`src/rtl/fifo_sync_pkg.sv`:
```
// Shared helpers and default thresholds for the single-clock FIFO family.
package fifo_sync_pkg;

    localparam int AE_THRESH_DEF = 2;
    // Default almost-full sits this many entries below DEPTH.
    localparam int AF_MARGIN_DEF = 2;

    function automatic int unsigned ptr_next(input int unsigned ptr, input int unsigned depth);
        return (ptr >= depth - 1) ? 0 : ptr + 1;
    endfunction

    function automatic int lvl_w(input int depth);
        return $clog2(depth + 1);
    endfunction

endpackage

```
`src/rtl/fifo_sync_ptr.sv`:
```
// Wrapping storage pointer for fifo_sync_flags; counts 0..DEPTH-1 for any DEPTH.
module fifo_sync_ptr
    import fifo_sync_pkg::*;
#(
    parameter int DEPTH = 8,
    localparam int PW = $clog2(DEPTH)
) (
    input  logic          Clk,
    input  logic          Rst,
    input  logic          Inc,
    output logic [PW-1:0] Ptr
);

    always_ff @(posedge Clk) begin
        if (Rst) begin
            Ptr <= '0;
        end else if (Inc) begin
            Ptr <= PW'(ptr_next(32'(Ptr), unsigned'(DEPTH)));
        end
    end

endmodule

```
`src/rtl/fifo_sync_flags.sv`:
```
// Single-clock FIFO with level, threshold flags and overflow/underflow pulses.
// Define FIFO_SYNC_FWFT_EN for first-word-fall-through read data.
module fifo_sync_flags
    import fifo_sync_pkg::*;
#(
    parameter int DEPTH      = 8,
    parameter int DATA_WIDTH = 32,
    parameter int AF_THRESH  = DEPTH - AF_MARGIN_DEF,
    parameter int AE_THRESH  = AE_THRESH_DEF,
    localparam int LW = lvl_w(DEPTH),
    localparam int PW = $clog2(DEPTH)
) (
    input  logic                  Clk,
    input  logic                  Rst,
    input  logic                  Wen,
    input  logic [DATA_WIDTH-1:0] WrData,
    input  logic                  Ren,
    output logic [DATA_WIDTH-1:0] RdData,
    output logic                  Full,
    output logic                  Empty,
    output logic                  AlmostFull,
    output logic                  AlmostEmpty,
    output logic [LW-1:0]         Level,
    output logic                  Overflow,
    output logic                  Underflow
);

    if (DEPTH < 2 || AE_THRESH < 0 || AE_THRESH >= AF_THRESH || AF_THRESH > DEPTH) begin : g_param_err
        $error("fifo_sync_flags: illegal DEPTH/threshold combination");
    end

    localparam logic [LW-1:0] DEPTH_L = LW'(DEPTH);
    localparam logic [LW-1:0] AF_L    = LW'(AF_THRESH);
    localparam logic [LW-1:0] AE_L    = LW'(AE_THRESH);

    logic [DATA_WIDTH-1:0] mem [DEPTH];
    logic [PW-1:0]         wr_ptr;
    logic [PW-1:0]         rd_ptr;
    logic                  rd_acc;
    logic                  wr_acc;
    logic [LW-1:0]         level_nxt;

    // A write at Full is only legal when a pop frees the slot on the same edge.
    assign rd_acc = Ren && !Empty;
    assign wr_acc = Wen && (!Full || rd_acc);

    fifo_sync_ptr #(.DEPTH(DEPTH)) u_wr_ptr (
        .Clk (Clk),
        .Rst (Rst),
        .Inc (wr_acc),
        .Ptr (wr_ptr)
    );

    fifo_sync_ptr #(.DEPTH(DEPTH)) u_rd_ptr (
        .Clk (Clk),
        .Rst (Rst),
        .Inc (rd_acc),
        .Ptr (rd_ptr)
    );

    always_comb begin
        level_nxt = Level;
        if (wr_acc && !rd_acc) begin
            level_nxt = Level + LW'(1);
        end else if (rd_acc && !wr_acc) begin
            level_nxt = Level - LW'(1);
        end
    end

    always_ff @(posedge Clk) begin
        if (wr_acc && !Rst) begin
            mem[wr_ptr] <= WrData;
        end
    end

    always_ff @(posedge Clk) begin
        if (Rst) begin
            Level       <= '0;
            Empty       <= 1'b1;
            AlmostEmpty <= 1'b1;
            Full        <= 1'b0;
            AlmostFull  <= 1'b0;
            Overflow    <= 1'b0;
            Underflow   <= 1'b0;
        end else begin
            Level       <= level_nxt;
            Empty       <= (level_nxt == '0);
            AlmostEmpty <= (level_nxt <= AE_L);
            Full        <= (level_nxt == DEPTH_L);
            AlmostFull  <= (level_nxt >= AF_L);
            Overflow    <= Wen && !wr_acc;
            Underflow   <= Ren && !rd_acc;
        end
    end

`ifdef FIFO_SYNC_FWFT_EN
    assign RdData = mem[rd_ptr];
`else
    logic [DATA_WIDTH-1:0] rd_data_r;

    always_ff @(posedge Clk) begin
        if (Rst) begin
            rd_data_r <= '0;
        end else if (rd_acc) begin
            rd_data_r <= mem[rd_ptr];
        end
    end

    assign RdData = rd_data_r;
`endif

endmodule
```
`config.mk`:
```
export PLATFORM = asap7
export DESIGN_NAME = fifo_sync_flags
export DESIGN_NICKNAME = d
export VERILOG_FILES = /design/src/rtl/fifo_sync_pkg.sv /design/src/rtl/fifo_sync_ptr.sv /design/src/rtl/fifo_sync_flags.sv
export SDC_FILE = /design/constraint.sdc
export NUM_CORES = 1
export LEC_CHECK = 0
export BUFFER_PORTS_ARGS = -buffer_cell BUFx4_ASAP7_75t_R
export CORE_MARGIN = 1.2
export CORE_UTILIZATION = 50
export CORNER = TC
export CTS_BUF_LIST = BUFx8_ASAP7_75t_R
export DETAILED_ROUTE_END_ITERATION = 16
export HOLD_SLACK_MARGIN = 10.0
export PLACE_DENSITY = 0.69
export SKIP_LAST_GASP = 1
export SYNTH_ARGS = -nofsm -noshare
export SYNTH_HDL_FRONTEND = slang
export SYNTH_SLANG_ARGS = --single-unit
```
`constraint.sdc`:
```
# times in ps, capacitances in fF
create_clock -name Clk -period 340 [get_ports Clk]
set_input_delay 68 -clock Clk [delete_from_list [all_inputs] [get_ports Clk]]
set_output_delay 68 -clock Clk [all_outputs]
set_load 0.5 [all_outputs]
```
==> results.cfg <==
[placement]
gp_congestion = 0.523
place_hpwl_mm = 2.20
portBuffers = 77
dp.cells = 1700

[clock_tree]
postCtsSetupBuffers = 0
hold_buffers = 1
clk_latency_ps = 82
htreeDepth = 2
cts_tree = done
clkTransAtPathRegs_ps = 15
cts-resized-gates = 0
cts_sinks = 304
clock_path_buffers = 3
root_buffer = BUFx8
cts_made_buffers = 38

[min_path]
worstHoldPathCells = 2
hold_path_class = in -> reg

[route]
drt_iter0_drc = 315
top_layer_used = M5
drc = 0
wl_m3_mm = 1.69
wl_mm = 3.67
wl_per_cell_um = 2.07
viasPerCell = 7.05
m4_length_um = 266
antenna_left = 0
wl_m2_mm = 1.60
drtPass1Iterations = 4
vias = 12480

[global_routing]
gr-total-overflow = 0
grt_pass1_vias = 11329
grt_max_degree = 108
grt_pass1_wl_mm = 5.79
grt_usage_pct = 8.77

[yosys]
yosysWarnings = 1
ys_ff_latch = 304
syn_area_um2 = 200
synth.distinct_cells = 26
avgSynthCellArea_um2 = 0.129
synthCells = 1558
syn_nets = 1594
seq_area_frac_synth_pct = 44.2

[worst_setup_path]
r2r_cells = 4
cp.required_ps = 415
critPathCaptureType = flop
critPathArrivalTime_ps = 465
criticalPathCategory = reg -> reg
cp_max_fo = 107
crit_path_start_kind = flop

[floorplan]
dieHeight_um = 22.4
start_util_pct = 50.9
pin_count = 78
core_area_um2 = 394
rows = 73
die-width_um = 22.4
dieArea_um2 = 503

[sta]
setup_tns_ps = -281
period_needed_ps = 390
hold_violations = 0
holdWs_ps = 21.1
setup_violations = 9
slew_violations = 50
fin_ws_ps = -49.9
fmax_ghz = 2.56
finalCritPeriodShare_pct = 115
relSlewSlack_pct = -17.6
tightest_slew_ps = 376
fin_skew_ps = 5.25
rsz0062_at_grt = no

[finish]
seq_area_um2 = 88.7
syn2layout_area_growth_pct = 5.91
antenna_cells = 0
drive_gt1_share_pct = 28.7
nNetsFinal = 1631
multi_input_area_um2 = 88.8
layout_common_cells = DFFHQNx1, NOR2x1, INVx1
layout_commonest_cell = DFFHQNx1
stdcell_count = 1769
fillCellCount = 2017

[run_status]
violations = max-slew violations, negative setup slack
status = finished, violations left

[pwr]
peakVddDrop_v = 0.00409
power_leakage_nw = 199
power_density_nw_per_um2 = 16600

[flow_run]
maxCapViolCount = 0
[layer usage]
layer	vias to the layer above	GRT usage, %
M1	5143	-
M2	6759	21.8
M3	473	16.8
M4	105	2.23
M5	0	2.05
M6	0	0
M7	-	0
[critical path, stage by stage, from the launching register on]
cell	delay [ps]
DFFHQNx3	76
BUFx24	37
OA211x2	94
OR4x1	39
AO21x1	22
[cell type report]
cell class | instances | area share [%]
flip-flops and latches | 304 | 41.8
repair buffers | 107 | 5.59
well taps | 146 | 2.01
clock inverters | 20 | 0.474
inverters | 213 | 4.40
clock buffers | 48 | 3.96
multi-input cells | 931 | 41.8
[logic make-up (layout without fill, tap and decap cells)]
group	Yosys count	after routing	share of synthesized area (%)
and+or+nand+nor	495	495	21.9
AOI/OAI and AO/OA	429	429	21.8
buffers and inverters	323	388	11.5
DFF	304	304	44.2
xor gates and xnor gates	7	7	0.560
[sequential cells by signal, indices dropped and copies added, names as in the netlist]
signal	cells
mem	256
RdData	32
Level	4
u_rd_ptr.Ptr	3
u_wr_ptr.Ptr	3
AlmostEmpty	1
AlmostFull	1
Empty	1
Full	1
Overflow	1
Underflow	1
[path summary, 6_finish.rpt]
kind                                                   start                       to  slack [ps]
worst max register to register  u_rd_ptr.Ptr[0]$_SDFFE_PP0P_  RdData[26]$_SDFFE_PP0P_         -50
worst max-delay path            u_rd_ptr.Ptr[0]$_SDFFE_PP0P_  RdData[26]$_SDFFE_PP0P_         -50
worst min-delay path                              WrData[10]     mem[6][10]$_DFFE_PP_          21
worst min register to register          mem[7][20]$_DFFE_PP_     mem[7][20]$_DFFE_PP_          66
[cells in the mapped netlist]
| cell type | instances | share of area [%] |
|---|---|---|
| XOR2x2 | 1 | 0.080 |
| OAI21x1 | 3 | 0.17 |
| AO21x1 | 147 | 6.4 |
| XNOR2x2 | 6 | 0.48 |
| AND2x2 | 15 | 0.65 |
| AO21x2 | 112 | 5.7 |
| NOR2x1 | 227 | 9.9 |
| AND3x1 | 14 | 0.61 |
| INVx2 | 1 | 0.029 |
| OA21x2 | 34 | 1.7 |
| AO221x1 | 1 | 0.073 |
| INVx1 | 212 | 4.6 |
| AND4x1 | 4 | 0.20 |
| AO32x1 | 2 | 0.12 |
| BUFx6f | 9 | 0.65 |
| AO31x2 | 1 | 0.12 |
| OR2x2 | 2 | 0.087 |
| NAND2x1 | 163 | 7.1 |
| DFFHQNx1 | 304 | 44 |
| BUFx12f | 24 | 3.1 |
| OA211x2 | 129 | 7.5 |
| BUFx3 | 33 | 1.4 |
| OR3x1 | 36 | 1.6 |
| BUFx2 | 44 | 1.6 |
| OR4x1 | 33 | 1.7 |
| OR5x1 | 1 | 0.058 |
[report_power, final]
part	internal, mW	leakage [nW]	switching (mW)	total [mW]
sequential	1.51	67.4	0.191	1.70
combinational	0.551	120	0.394	0.945
clock	0.488	12.2	0.380	0.868
total	2.55	199	0.965	3.51
[stage by stage]
step / util [%] / worst slack (ps) / instance area, µm² / power, mW
3_3_place_gp: 51.5 / 29.4 / 203 / 2.67
3_5_place_dp: 51.5 / 24.3 / 203 / 2.68
2_1_floorplan: - / 80.3 / 200 / 2.55
4_1_cts: 53.9 / 38.6 / 212 / 3.53
6_report: 53.9 / -49.9 / 212 / 3.51
5_1_grt: 53.9 / 3.21 / 212 / 3.63
Note: power is estimated with default switching activity, not from simulation.
